## config.mk

```make
export PLATFORM = asap7
export DESIGN_NAME = cpu_clock_controller
export DESIGN_NICKNAME = d
export VERILOG_FILES = /design/src/rtl/cpu_clock_controller.sv
export SDC_FILE = /design/constraint.sdc
export NUM_CORES = 1
export LEC_CHECK = 0
export ABC_AREA = 1
export BUFFER_PORTS_ARGS = -buffer_cell BUFx2_ASAP7_75t_R
export CORE_MARGIN = 2
export CORE_UTILIZATION = 35
export CORNER = BC
export DETAILED_ROUTE_END_ITERATION = 6
export GPL_ROUTABILITY_DRIVEN = 0
export PLACE_DENSITY = 0.5
export SLEW_MARGIN = 5
export SYNTH_ARGS = -nofsm -noshare
export SYNTH_HDL_FRONTEND = slang
export SYNTH_SLANG_ARGS = --single-unit
```

## constraint.sdc

```tcl
# times in ps, capacitances in fF
create_clock -name clk -period 530 [get_ports clk]
set_input_delay 159 -clock clk [delete_from_list [all_inputs] [get_ports clk]]
set_output_delay 159 -clock clk [all_outputs]
set_load 0.5 [all_outputs]
```

## src/rtl/cpu_clock_controller.sv

```systemverilog
// cpu_clock_controller
//
// Purpose: generates the registered CPU bus clock from the 100MHz system clock.
// A power-of-two divider sets the half-period (selectable at run time), the
// clock can free-run or be single-stepped from a debounced push button, and a
// halt request stops the bus clock cleanly at a low phase. One-cycle strobes
// mark each bus_clk edge for logic that runs on clock enables.
//
// Optional feature: define CYCLE_COUNTER_EN to build the bus-cycle counter.
// Without it cycle_count is tied to zero.
//
// Ports:
//   clk           in   system clock, 100MHz
//   rst_n         in   asynchronous active-low reset
//   hlt           in   halt request from the CPU control logic
//   run_mode      in   1 = free-run, 0 = single-step
//   step_btn      in   raw, asynchronous, active-high step button
//   speed_sel     in   half-period = 2^(DIV_WIDTH-1-speed_sel) clk, minimum 1
//   bus_clk       out  registered CPU clock level
//   bus_tick      out  one-cycle strobe on the cycle bus_clk rises
//   control_tick  out  one-cycle strobe on the cycle bus_clk falls
//   halted        out  high while the controller is halted
//   cycle_count   out  completed bus_clk rising edges (0 when feature off)

module cpu_clock_controller #(
    parameter int DIV_WIDTH     = 26,
    parameter int SEL_WIDTH     = 3,
    parameter int DEBOUNCE_BITS = 20,
    parameter int CNT_WIDTH     = 16
) (
    input  logic                 clk,
    input  logic                 rst_n,
    input  logic                 hlt,
    input  logic                 run_mode,
    input  logic                 step_btn,
    input  logic [SEL_WIDTH-1:0] speed_sel,
    output logic                 bus_clk,
    output logic                 bus_tick,
    output logic                 control_tick,
    output logic                 halted,
    output logic [CNT_WIDTH-1:0] cycle_count
);

    // state      | meaning
    // S_LOW      | bus_clk low, counting the low half-period
    // S_HIGH     | bus_clk high, free-running half-period
    // S_STEP_WAIT| bus_clk low, divider idle, waiting for a step press
    // S_STEP_HIGH| bus_clk high for one half-period after a step press
    // S_HALTED   | bus_clk low, halted flag set, divider idle
    typedef enum logic [2:0] {
        S_LOW,
        S_HIGH,
        S_STEP_WAIT,
        S_STEP_HIGH,
        S_HALTED
    } state_t;

    localparam int MAX_SHIFT = DIV_WIDTH - 1;

    state_t                   state;
    logic [DIV_WIDTH-1:0]     div_cnt;
    logic [DIV_WIDTH-1:0]     half_m1;
    logic                     phase_end;

    logic [1:0]               sync_q;
    logic                     db_state;
    logic [DEBOUNCE_BITS-1:0] db_cnt;
    logic                     step_pulse;

    // Terminal count for the divider. Selections past the divider width clamp
    // to a half-period of one clk.
    always_comb begin
        if (32'(speed_sel) >= MAX_SHIFT) begin
            half_m1 = '0;
        end else begin
            half_m1 = (DIV_WIDTH'(1) << (MAX_SHIFT - 32'(speed_sel))) - DIV_WIDTH'(1);
        end
    end

    // >= rather than == so a switch to a faster speed mid-phase ends the
    // phase on the next cycle instead of running the counter round to wrap.
    assign phase_end = (div_cnt >= half_m1);

    // Step button: two-flop synchroniser, then the input must differ from the
    // accepted level for 2^DEBOUNCE_BITS consecutive cycles before it is taken.
    // Only an accepted 0->1 change produces a step.
    always_ff @(posedge clk or negedge rst_n) begin
        if (!rst_n) begin
            sync_q     <= '0;
            db_state   <= 1'b0;
            db_cnt     <= '0;
            step_pulse <= 1'b0;
        end else begin
            sync_q     <= {sync_q[0], step_btn};
            step_pulse <= 1'b0;
            if (sync_q[1] == db_state) begin
                db_cnt <= '0;
            end else if (db_cnt == '1) begin
                db_cnt     <= '0;
                db_state   <= sync_q[1];
                step_pulse <= sync_q[1];
            end else begin
                db_cnt <= db_cnt + 1'b1;
            end
        end
    end

    // All outputs are registered together with the state so bus_clk cannot
    // glitch and the strobes line up exactly with the bus_clk edges.
    always_ff @(posedge clk or negedge rst_n) begin
        if (!rst_n) begin
            state        <= S_LOW;
            div_cnt      <= '0;
            bus_clk      <= 1'b0;
            bus_tick     <= 1'b0;
            control_tick <= 1'b0;
            halted       <= 1'b0;
        end else begin
            bus_tick     <= 1'b0;
            control_tick <= 1'b0;
            case (state)
                S_LOW: begin
                    if (phase_end) begin
                        div_cnt <= '0;
                        if (hlt) begin
                            state  <= S_HALTED;
                            halted <= 1'b1;
                        end else if (!run_mode) begin
                            state <= S_STEP_WAIT;
                        end else begin
                            state    <= S_HIGH;
                            bus_clk  <= 1'b1;
                            bus_tick <= 1'b1;
                        end
                    end else begin
                        div_cnt <= div_cnt + 1'b1;
                    end
                end
                // hlt is not looked at while high: the high phase always runs
                // to completion so the CPU never sees a runt pulse.
                S_HIGH, S_STEP_HIGH: begin
                    if (phase_end) begin
                        div_cnt      <= '0;
                        state        <= S_LOW;
                        bus_clk      <= 1'b0;
                        control_tick <= 1'b1;
                    end else begin
                        div_cnt <= div_cnt + 1'b1;
                    end
                end
                S_STEP_WAIT: begin
                    div_cnt <= '0;
                    if (hlt) begin
                        state  <= S_HALTED;
                        halted <= 1'b1;
                    end else if (step_pulse) begin
                        state    <= S_STEP_HIGH;
                        bus_clk  <= 1'b1;
                        bus_tick <= 1'b1;
                    end else if (run_mode) begin
                        state    <= S_HIGH;
                        bus_clk  <= 1'b1;
                        bus_tick <= 1'b1;
                    end
                end
                S_HALTED: begin
                    div_cnt <= '0;
                    if (!hlt && (run_mode || step_pulse)) begin
                        state    <= S_HIGH;
                        halted   <= 1'b0;
                        bus_clk  <= 1'b1;
                        bus_tick <= 1'b1;
                    end
                end
                default: begin
                    state   <= S_LOW;
                    div_cnt <= '0;
                    bus_clk <= 1'b0;
                    halted  <= 1'b0;
                end
            endcase
        end
    end

`ifdef CYCLE_COUNTER_EN
    // Counts bus_tick strobes; wraps naturally at 2^CNT_WIDTH.
    always_ff @(posedge clk or negedge rst_n) begin
        if (!rst_n) begin
            cycle_count <= '0;
        end else if (bus_tick && !halted) begin
            cycle_count <= cycle_count + 1'b1;
        end
    end
`else
    assign cycle_count = '0;
`endif

endmodule

```

==> results summary, run 1 <==
The global-route wire length before repair is about 1300 um. Hold is met by 31.5 ps. Wires add up to approximately 800 um. The proportion of register bits with asynchronous set or reset after synthesis is 100%. The maximum number of pins on one net before global-route repair came out at 57. The number of unique standard cell types used by synthesis came out at 35. The final cell count without fillers is 530.

The area of combinational cells with multiple inputs is between 20 and 25 um^2. The number of sinks driven by the clock tree is 56. The via total after detailed routing came out at 3041. Summed over all cells, the static leakage comes to approximately 0.025 uW. The clock period could shrink to 334 ps. Counting the fill cells in the layout gives 729. Detailed routing placed a total of between 30 and 40 um of wire on M4. The maximum VDD drop came out at between 1000 and 1500 uV. The number of antenna repair diodes is 0.

STA classifies the critical path endpoint as a register. Across the whole layout, storage elements account for 21.2 um^2. At the end of the flow, the number of nets in the layout was around 450.

The vertical die dimension came out at 16.1 um. The number of resized instances in the post-cts repair step is 0. The number of antenna-violating nets in the routed design came out at 0. The number of placed instances, taps included, is about 520. The sum of overflow across all layers after global routing is 0. The setup skew after layout is 3.80 ps. The critical path starts at speed_sel[1]. The final number of max-transition violations is 0.

The worst path required time is 561 ps. The placeable core area came out at roughly 140 um^2. The number of clock buffers added by TritonCTS is 5. No sink is reached through more buffers than the 2 on the longest clock path. The synthesized netlist cell count is 378. The flow ran to the end, and the final reports show no timing, DRC or antenna violations.

The maximum fanout along the worst path is 21. Dividing the detail-routed wire length by the instance count gives around 1.5 um. Among all flip-flop cells after synthesis, the most frequent one is DFFASRHQNx1_ASAP7_75t_R. The number of synthesis warnings came out at 1. By count the netlist is led by INVx1_ASAP7_75t_R, DFFASRHQNx1_ASAP7_75t_R, NAND2x1_ASAP7_75t_R. STA classifies the critical path startpoint as an input port. The post-CTS setup buffer count came out at 0.

The tightest slew margin relative to the limit is 40.9%. The number of remaining DRC errors came out at 0. Dividing the final minimum period by the clock period gives 63.0%. Setup repair after global routing left no endpoint under its margin. The detail-routed via count per cell is ~5.7. Setup violations remaining at the end of the flow were counted as 0. The number of global-route vias before repair came out at 2920. The worst-skew pair later-pin latency is ~46 ps. The number of levels the H-tree was split into is 2.

The transition time of the tightest slew-check pin came out at about 190 ps. The total die area is roughly 260 um^2. The post-route M2 wirelength came out at 303 um. The number of buffers inserted by hold repair at cts came out at 0. Sorting the synthesized cells by area gives the leading types as DFFASRHQNx1_ASAP7_75t_R, NAND2x1_ASAP7_75t_R, AND3x4_ASAP7_75t_R. At the worst endpoint, the arrival time is ~370 ps. TritonCTS built the clock tree. The count of maximum capacitance violations is 0. The number of endpoints with negative hold slack in the final report is 0. The die span in x came out at around 16 um. The effective utilization at floorplan came out at around 36%. The detailed-routing iteration count for the pre-antenna-repair pass is 3. The post-layout total power came out at around 330 uW. The sum of negative setup slack is 0 ps.

The area share of the largest cell type after synthesis came out at ~41%. The tightest min-delay check is of the reg2reg type. Of the cells placed in the final design, the portion with a size suffix greater than 1 is 17.4%. 28 I/O pins were placed. The clock-pin slew on the worst setup and hold paths is around 23 ps.

The worst hold path begins at sync_q[0]. The total M3 wirelength after detailed routing came out at approximately 430 um. The path type of the worst setup path is in2reg. Compared with the post-synthesis result, the final layout area differs by 9.83%. The biggest area contributor in the post-synthesis netlist is DFFASRHQNx1_ASAP7_75t_R. The count of buffers added on input and output ports is 11. The startpoint identified for the worst register-to-register timing path is div_cnt[0]. The HPWL after detailed placement is around 600 um.

The overall fraction of global-route tracks in use came out at roughly 4%. For this design the ratio of total power to cell area is ~5800 nW/um^2. INVx1_ASAP7_75t_R is the most common cell in the netlist. Static timing analysis puts the maximum clock frequency at 3000 MHz. In this run the clock root is driven by a BUFx4_ASAP7_75t_R.

The register bit count reported by yosys came out at between 50 and 60. For this block, the initial DRC count from the detailed router was 99. In this run the core area contains 44 standard-cell rows. The mean area per synthesized cell came out at 0.136 um^2. Summing the sequential cell areas from Yosys gives 41.4% of the chip area. The cell area after synthesis came out at ~51 um^2.
stage by stage:
step | util, % | setup slack, ps | cell area (um^2)
finish | 39.4 | 196 | 56.4
global route | 39.4 | 190 | 56.4
CTS | 39.4 | 197 | 56.4
detailed placement | 38.9 | 149 | 55.6
global placement | 38.9 | 153 | 55.6
floorplan | - | 203 | 54.4
power by group:
part	leakage, uW	internal, uW	switching, uW	total [uW]
registers	0.00573	115	13.6	128
clock network	0.000554	28.0	53.0	81.0
logic	0.0192	47.6	72.1	120
registers in the layout, indices dropped and copies added, names as in the netlist:
signal,cells
halted,1
db_state,1
db_cnt,20
div_cnt,25
control_tick,1
step_pulse,1
sync_q,2
state,3
bus_tick,1
bus_clk,1
cell usage in the layout (no fill, tap or decap), drive strengths merged:
master     count
OR2            3
OR4            9
AO21          16
OA211          1
OA21           3
AND3          44
TIELO         16
NAND3          3
NAND2         58
DFFASRHQN     56
AND5           1
INV           65
XNOR2          3
NOR3           1
BUF           17
AND4           1
AOI211         1
OAI21         16
NOR2          37
AND2          14
AOI21         15
XOR2           6
TIEHI         56
final timing paths:
path	to	slack, ps	cells past startpoint
setup / recovery	div_cnt[24]	196	10
hold / removal	sync_q[1]	32	1
setup reg to reg	div_cnt[24]	266	8
hold reg to reg	sync_q[1]	32	1
max in group asynchronous	db_cnt[16]	347	1
min in group asynchronous	div_cnt[22]	149	1
kinds of logic after synthesis:
group | count (synthesis) | share of synthesized area (%)
simple gates | 171 | 34.8
buf+inv | 88 | 9.83
flops | 56 | 41.4
compound gates | 52 | 10.9
xor+xnor | 9 | 2.87
other cells | 2 | 0.171
cell type report:
type | count | share of cell area (%)
inverter | 63 | 5.15
sequential | 56 | 37.7
multi-input combinational | 232 | 44.3
clock inverter | 2 | 0.310
tap | 88 | 4.55
clock buffer | 6 | 1.03
tie | 72 | 5.59
timing repair buffer | 11 | 1.42
worst max-delay path, stage by stage:
cell and delay, ps:
BUFx2_ASAP7_75t_R 24, NOR2x2_ASAP7_75t_R 19, NAND2x2_ASAP7_75t_R 11, XOR2x1_ASAP7_75t_R 18, NOR2x1_ASAP7_75t_R 13, NAND2x1_ASAP7_75t_R 12, OAI21x1_ASAP7_75t_R 22, NOR2x2_ASAP7_75t_R 46
INVx1_ASAP7_75t_R 22, AOI21x1_ASAP7_75t_R 13
metal layers:
metal	up-vias	track usage (%)	part of all wire, %
M1	1218	-	-
M2	1707	7.63	38
M3	83	8.51	54
M4	33	1.29	4.0
M5	0	1.37	3.4
M6	0	0	0
M7	-	0	0
Note: power is estimated with default switching activity, not from simulation.
==> inputs of run 2 (changes only) <==
--- a/config.mk
+++ b/config.mk
@@ -12,7 +12,7 @@
 export CORNER = BC
 export DETAILED_ROUTE_END_ITERATION = 6
 export GPL_ROUTABILITY_DRIVEN = 0
-export PLACE_DENSITY = 0.5
+export PLACE_DENSITY = 0.52
 export SLEW_MARGIN = 5
 export SYNTH_ARGS = -nofsm -noshare
 export SYNTH_HDL_FRONTEND = slang
==> constraint.sdc (replaced) <==
# times in ps, capacitances in fF
create_clock -name clk -period 277 [get_ports clk]
set_input_delay 83.1 -clock clk [delete_from_list [all_inputs] [get_ports clk]]
set_output_delay 83.1 -clock clk [all_outputs]
set_load 0.5 [all_outputs]
==> run 2 against run 1 <==
Global-route usage hardly changed. Non-clock buffer count is 4 higher. Final cell count is 0.75% higher. Die area stayed put. Worst setup slack worse by 150 ps. Register-to-register slack worse by 220 ps. Final area is 0.91% higher. Power is 99% higher. Hold slack better by 0.16 ps. Combinational power is 100% higher. Critical endpoint is now div_cnt[23]. Largest cell class unchanged. Highest routed layer unchanged.
==> results summary, run 2 (same netlist as run 1, synthesis figures left out) <==
Counting flops per register, the top entry is div_cnt. The register with the most flip-flops in the layout has 25 of them. Setup violations remaining at the end of the flow were counted as 0. The detail-routed via count per cell is between 5 and 6.

TritonCTS built the clock tree. The number of antenna-violating nets in the routed design is 0. The fmax came out at approximately 4300 MHz. The count of placed standard cells including taps is 526. The commonest non-fill, non-tap cell in the layout is INVx1_ASAP7_75t_R. The final cell count without fillers came out at around 530. The number of endpoints with negative hold slack in the final report is 0. The floorplan row count is 44.

The post-layout total power is about 650 uW. The clock network fraction of design power is between 20 and 30%. The first-iteration detailed-routing DRC count is 43.

Summed over all nets, the half-perimeter wirelength after detailed placement is between 600 and 700 um. The signal on the critical path passes through NOR2x2 > NAND2x2 > NOR3x1 > AND2x2 > NAND2x1 > NOR2x1 > NAND2x1 > AND3x2. The library cell contributing the largest single delay on the critical path is DFFASRHQNx1_ASAP7_75t_R. The via total after detailed routing came out at between 3000 and 4000. After detailed routing, the number of remaining DRC violations is 0.

Registers are responsible for a little under two fifths of the overall power. Global routing used just under 4% of the available tracks across all layers. 0 antenna diodes ended up in the layout. Once the clock tree was built, the resizer swapped 0 gates to a different size.

The area of combinational cells with multiple inputs is around 25 um^2. In this design, the critical path's most frequently occurring cell is NAND2x1_ASAP7_75t_R. For the worst-skew pair, the clock arrives at the later sink with an insertion delay of approximately 46 ps. The number of I/O pins came out at 28. The detailed-routing iteration count for the pre-antenna-repair pass is 2.

The total detailed-routing wirelength is about 800 um. The post-CTS setup buffer count came out at 0. The die span in x came out at around 16 um. The effective utilization at floorplan came out at 35.9%. The tightest slew margin relative to the limit is around 58%.

The placeable core area is about 140 um^2. The worst hold path begins at sync_q[0]. The maximum number of pins on one net before global-route repair came out at 57. The delay of the slowest cell on the worst path is about 55 ps. In the layout the commonest cells are INVx1_ASAP7_75t_R, DFFASRHQNx1_ASAP7_75t_R, TIEHIx1_ASAP7_75t_R, NAND2x1_ASAP7_75t_R, NOR2x1_ASAP7_75t_R.

The first global-routing pass estimated 1340 um of wire. The number of sinks driven by the clock tree came out at between 50 and 60. Fill cells in the final layout number ~750. The worst path in the final design needs a cycle of 231 ps, including I/O delays and setup.

For the final routed database, the setup TNS stands at 0 ps. The arrival time reported for the critical path endpoint is 265 ps. The setup skew after layout came out at between 3 and 4 ps. The number of buffers inserted by hold repair at cts came out at 0. After clock tree synthesis, the clock-pin slew on the worst setup and hold paths is 23 ps.

The largest registers in the layout are div_cnt x25, db_cnt x20, state x3. The cell internal power dissipation came out at 384 uW. The maximum VDD drop is approximately 3300 uV. The maximum fanout along the worst path came out at 5. The layout cell share with drive strength beyond 1 came out at 18.2%. The number of global-route vias before repair was about 2900.

The static leakage is around 0.026 uW. The sum of overflow across all layers after global routing is 0. The switching power came out at ~270 uW. The critical path endpoint category is a register.

The switching fraction of total power is roughly two fifths. The sum of M4 wire segment lengths after detailed routing is 35 um. The path type of the worst setup path is reg2reg.

In this run the worst hold path is classified as reg2reg. The sequential cell area in the final layout came out at around 21 um^2. The source of the critical timing path is div_cnt[0].

The cell area power density is 11500 nW/um^2. The post-detailed-route wirelength per cell came out at around 1.5 um. Max-cap violations in this run came to 0. In the detailed route, the total length drawn on M3 is 398 um. The number of levels the H-tree was split into came out at 2. The number of nets in the layout came out at approximately 450.

The transition time of the tightest slew-check pin came out at ~140 ps. The area growth from synthesis to layout is 10.8%. The flow ran to the end, and the final reports show no timing, DRC or antenna violations. Hold timing on the final database bottoms out at a slack of about 32 ps.

Of the available clock period, the critical path in the final layout requires 83.3%. The final number of max-transition violations came out at 0. Setup repair after global routing left no endpoint under its margin. The startpoint of the most critical register-to-register path is div_cnt[0]. The vertical die dimension is 16.1 um. The part of the power in combinational logic came out at about 37%. The count of buffers from port buffering came out at 11. The worst path required time came out at 312 ps.

The post-route M2 wirelength came out at between 300 and 400 um. STA classifies the critical path startpoint as a register. The total CTS buffers came out at 5.

The die covers 259 um^2. Counting along the longest clock path gives a buffer depth of 2. The root cell of the clock tree is BUFx4_ASAP7_75t_R.
==> run 2: per-layer routing <==
layer  up-vias  global-route usage (%)  share of wire (%)
M1        1226                       -                  -
M2        1725                    8.77                 42
M3          81                    7.56                 50
M4          30                    1.11                4.4
M5           0                    1.53                3.7
M6           0                       0                  0
M7           -                       0                  0
==> run 2: critical path, delay by kind of cell, from the launching register on <==
family,cells,cell delay [ps]
DFF,1,55
and+or+nand+nor,8,162
==> run 2: final cells by class <==
cell class / instances / share of cell area [%]
Clock inverter: 2 / 0.308
Inverter: 63 / 5.10
Sequential cell: 56 / 37.3
Timing Repair Buffer: 15 / 2.13
Tie cell: 72 / 5.54
Multi-Input combinational cell: 232 / 43.9
Tap cell: 88 / 4.51
Clock buffer: 6 / 1.21
==> run 2: per-stage QoR <==
step           worst slack, ps  util [%]  instance area (um^2)
6_report                  46.1      39.7                  56.9
5_1_grt                   34.1      39.7                  56.9
4_1_cts                   43.3      39.7                  56.9
3_5_place_dp              9.63      39.1                  56.0
3_3_place_gp              11.6      39.1                  56.0
2_1_floorplan             26.1         -                  54.4
==> run 2: path summary, 6_finish.rpt <==
| kind | endpoint | slack (ps) | depth (start not counted) |
|---|---|---|---|
| min | sync_q[1] | 32 | 1 |
| max in group asynchronous | db_cnt[6] | 180 | 2 |
| min reg2reg | sync_q[1] | 32 | 1 |
| min in group asynchronous | div_cnt[3] | 70 | 2 |
| max | div_cnt[23] | 46 | 8 |
| max reg2reg | div_cnt[23] | 46 | 8 |
==> run 2: power groups by stage <==
stage / Combinational (uW) / Sequential, uW / Clock, uW
floorplan: 218 / 250 / 0
global placement: 241 / 252 / 0
detailed placement: 241 / 252 / 0
CTS: 242 / 246 / 174
global route: 254 / 247 / 183
finish: 240 / 246 / 169
==> inputs of run 3 (changes only) <==
==> constraint.sdc (replaced) <==
# times in ps, capacitances in fF
create_clock -name clk -period 185 [get_ports clk]
set_input_delay 55.5 -clock clk [delete_from_list [all_inputs] [get_ports clk]]
set_output_delay 55.5 -clock clk [all_outputs]
set_load 0.5 [all_outputs]
==> run 3 against run 2 <==
The run now ends with setup timing unresolved. Routed wire length grew 6.0%. Fmax grew 14%. Utilization is 5.9 points higher. Hold slack worse by 25 ps. Power is 60% higher. Register-to-register slack worse by 64 ps. Critical path depth rose by 2. Largest cell class unchanged. Largest power group is now combinational cells. Highest routed layer unchanged.
==> results summary, run 3 (same netlist as run 1, synthesis figures left out) <==
The run finished, with violations left. The checks that failed: setup timing. The time the final worst path needs with I/O delays and setup is between 200 and 250 ps. The floorplan row count is between 40 and 50. The number of nets in the layout is 538. The detailed router finished its first iteration with 23 violations. The number of buffers inserted by hold repair at cts is 0. The layout cell share with drive strength beyond 1 is roughly 33%. The setup skew after layout came out at 3.04 ps. At the worst endpoint, the arrival time is 235 ps. Net switching is between 30% and 40% of the power. TritonCTS built the clock tree. The final number of max-transition violations is 0. The number of antenna-violating nets in the routed design came out at 0. The design draws between 1000 and 1500 uW. In this run, flip-flops and latches consume around a third of the power.

The final layout contains routed wiring with a total length of around 850 um. The worst-skew pair later-pin latency is between 40 and 50 ps. The number of remaining DRC errors is 0. The count of buffers from port buffering is 11. In this run the power density over the cells is about 16000 nW/um^2. Setup repair after global routing could not meet its margin everywhere. The overall fraction of global-route tracks in use came out at about 4.2%. The first global-routing pass estimated between 1000 and 1500 um of wire. The switching power is roughly 410 uW.

After layout, the worst setup slack is -17.6 ps. The layout has 746 filler cells. The placed instance area is roughly 64 um^2. Derived from the worst setup path, the maximum achievable clock frequency is 4940 MHz. The number of I/O pins is 28.

Clock-pin slew was measured on the worst setup and hold paths at 22 ps. The worst setup path is captured at a register. In this run the most used layer during global routing was M3. Of the total power, the clock network draws about a quarter. The detailed-routing iteration count for the pre-antenna-repair pass came out at 3. The placeable core area is ~140 um^2. The M2 global-route usage came out at ~8.3%.

The sum of overflow across all layers after global routing came out at 0. The utilization of the core after routing came out at 45.7%. The part of the power in combinational logic is 42.7%. Summed over all cells, the static leakage comes to ~0.037 uW. The die is ~16 um tall. The sum of negative setup slack is -422 ps. Measured against its own limit, the worst slew margin works out to between 70% and 80%. The register with the most flip-flops in the layout has 25 of them.

The number of sinks driven by the clock tree is 56. Max-cap violations in this run came to 0. The die span in x came out at 16.1 um.

The worst path uses 109% of the clock period. After detailed routing, the average wire length per cell comes to about 1.4 um. More flip-flops sit in one register than any other, and that register is div_cnt.

Setup violations remaining at the end of the flow were counted as 33. The global-route track usage on M3 is 9.34%. The number of global-route vias before repair is approximately 3400. STA puts the critical path data required time at 217 ps. The worst slack on hold paths came out at about 6.2 ps.

The root cell of the clock tree is BUFx4_ASAP7_75t_R. The total die area came out at 259 um^2. The path class of the tightest hold or removal check is in2reg. The delay of the slowest cell on the worst path is roughly 55 ps.

The critical path is of the reg2reg type. The maximum VDD drop came out at 4520 uV. STA classifies the critical path startpoint as a register.

The placed wire-length estimate after detailed placement is about 700 um. CTS built an H-tree with a depth of 2. The total CTS buffers is 5.

The number of antenna repair diodes is 0. The cell internal power dissipation came out at 640 uW. The detail-routed via count per cell is between 5 and 6.

The routing usage on M4 is 1.32%. The number of endpoints with negative hold slack in the final report was 0. The maximum number of pins on one net before global-route repair came out at 19. For this configuration, the core starts out at a cell density of a little over a third.

The largest registers in the layout are div_cnt x25, db_cnt x20, state x3. The post-route standard cell area excluding fillers came out at 65.3 um^2. Counting along the longest clock path gives a buffer depth of 2. The largest individual stage delay along the critical path comes from the cell DFFASRHQNx1_ASAP7_75t_R. The library cell used most frequently in the layout, excluding fill and tap cells, is BUFx3_ASAP7_75t_R.

At the pin with the least slew margin, the transition time is between 60 and 70 ps. Leaving out fill and tap cells, the most frequent cells in the layout are BUFx3_ASAP7_75t_R, DFFASRHQNx1_ASAP7_75t_R, TIEHIx1_ASAP7_75t_R, INVx1_ASAP7_75t_R, NAND2x1_ASAP7_75t_R. Traced cell by cell, the critical path runs through INVx1 > AOI21x1 > INVx1 > NAND2x1 > NOR2x1 > NAND2x1 > OAI21x1 > NOR2x2 > BUFx6f > AND3x4. The maximum fanout along the worst path is 7. The via total after detailed routing came out at ~3400. Compared with the post-synthesis result, the final layout area differs by 27.3%.
[run 3: changes by cell type in the layout (fill, tap and decap cells not counted), moves of 2 or more]
cell                 delta
INVx2_ASAP7_75t_R       +2
NOR2x2_ASAP7_75t_R      +3
NOR2x1_ASAP7_75t_R      -3
BUFx3_ASAP7_75t_R      +79
NAND2x1_ASAP7_75t_R     -3
NAND2x2_ASAP7_75t_R     +3
BUFx6f_ASAP7_75t_R      +5
INVx1_ASAP7_75t_R       -3
[run 3: path summary, 6_finish.rpt]
check,depth (start not counted),slack [ps],endpoint,start
max,10,-18,div_cnt[2],div_cnt[18]
min,1,6,sync_q[0],step_btn
max reg2reg,10,-18,div_cnt[2],div_cnt[18]
min reg2reg,1,31,sync_q[1],sync_q[0]
max in group asynchronous,2,116,db_cnt[3],rst_n
min in group asynchronous,1,15,div_cnt[7],rst_n
[run 3: cell type report]
cell class	instances	area, um^2	share of cell area [%]
Tie cell	72	3.15	4.82
Tap cell	88	2.57	3.93
Inverter	63	2.96	4.53
Clock buffer	7	0.758	1.16
Clock inverter	1	0.0875	0.134
Multi-Input combinational cell	232	25.6	39.2
Timing Repair Buffer	100	8.97	13.7
Sequential cell	56	21.2	32.5
[run 3: power by group through the flow]
stage	Clock (uW)	Combinational [uW]	Sequential (uW)
global route	268	473	359
floorplan	0	330	374
detailed placement	0	436	367
CTS	252	444	358
finish	245	449	356
global placement	0	434	367
[run 3: stage by stage]
step	std cells	worst slack [ps]
after detailed placement	604	-49.7
after global placement	604	-48.3
after floorplan	448	-36.2
final	619	-17.6
after global routing	619	-28.4
after CTS	616	-18.1
[run 3: what timing repair did]
action,4_1_cts,5_1_grt
endpoints found under the setup margin,34,41
resized for setup,4,4
gates cloned,1,0
pin swaps,17,11
setup buffers,3,3
[run 3: metal layers]
| layer | wire length (um) | up-vias |
|---|---|---|
| M1 | - | 1394 |
| M2 | 322 | 1860 |
| M3 | 461 | 77 |
| M4 | 36 | 31 |
| M5 | 32 | 0 |
| M6 | 0 | 0 |
| M7 | 0 | - |
[run 3: critical path, delay by kind of cell, from the launching register on]
kind,cells,cell delay (ps)
simple gates,5,65
flops,1,55
buf+inv,3,41
compound gates,2,25
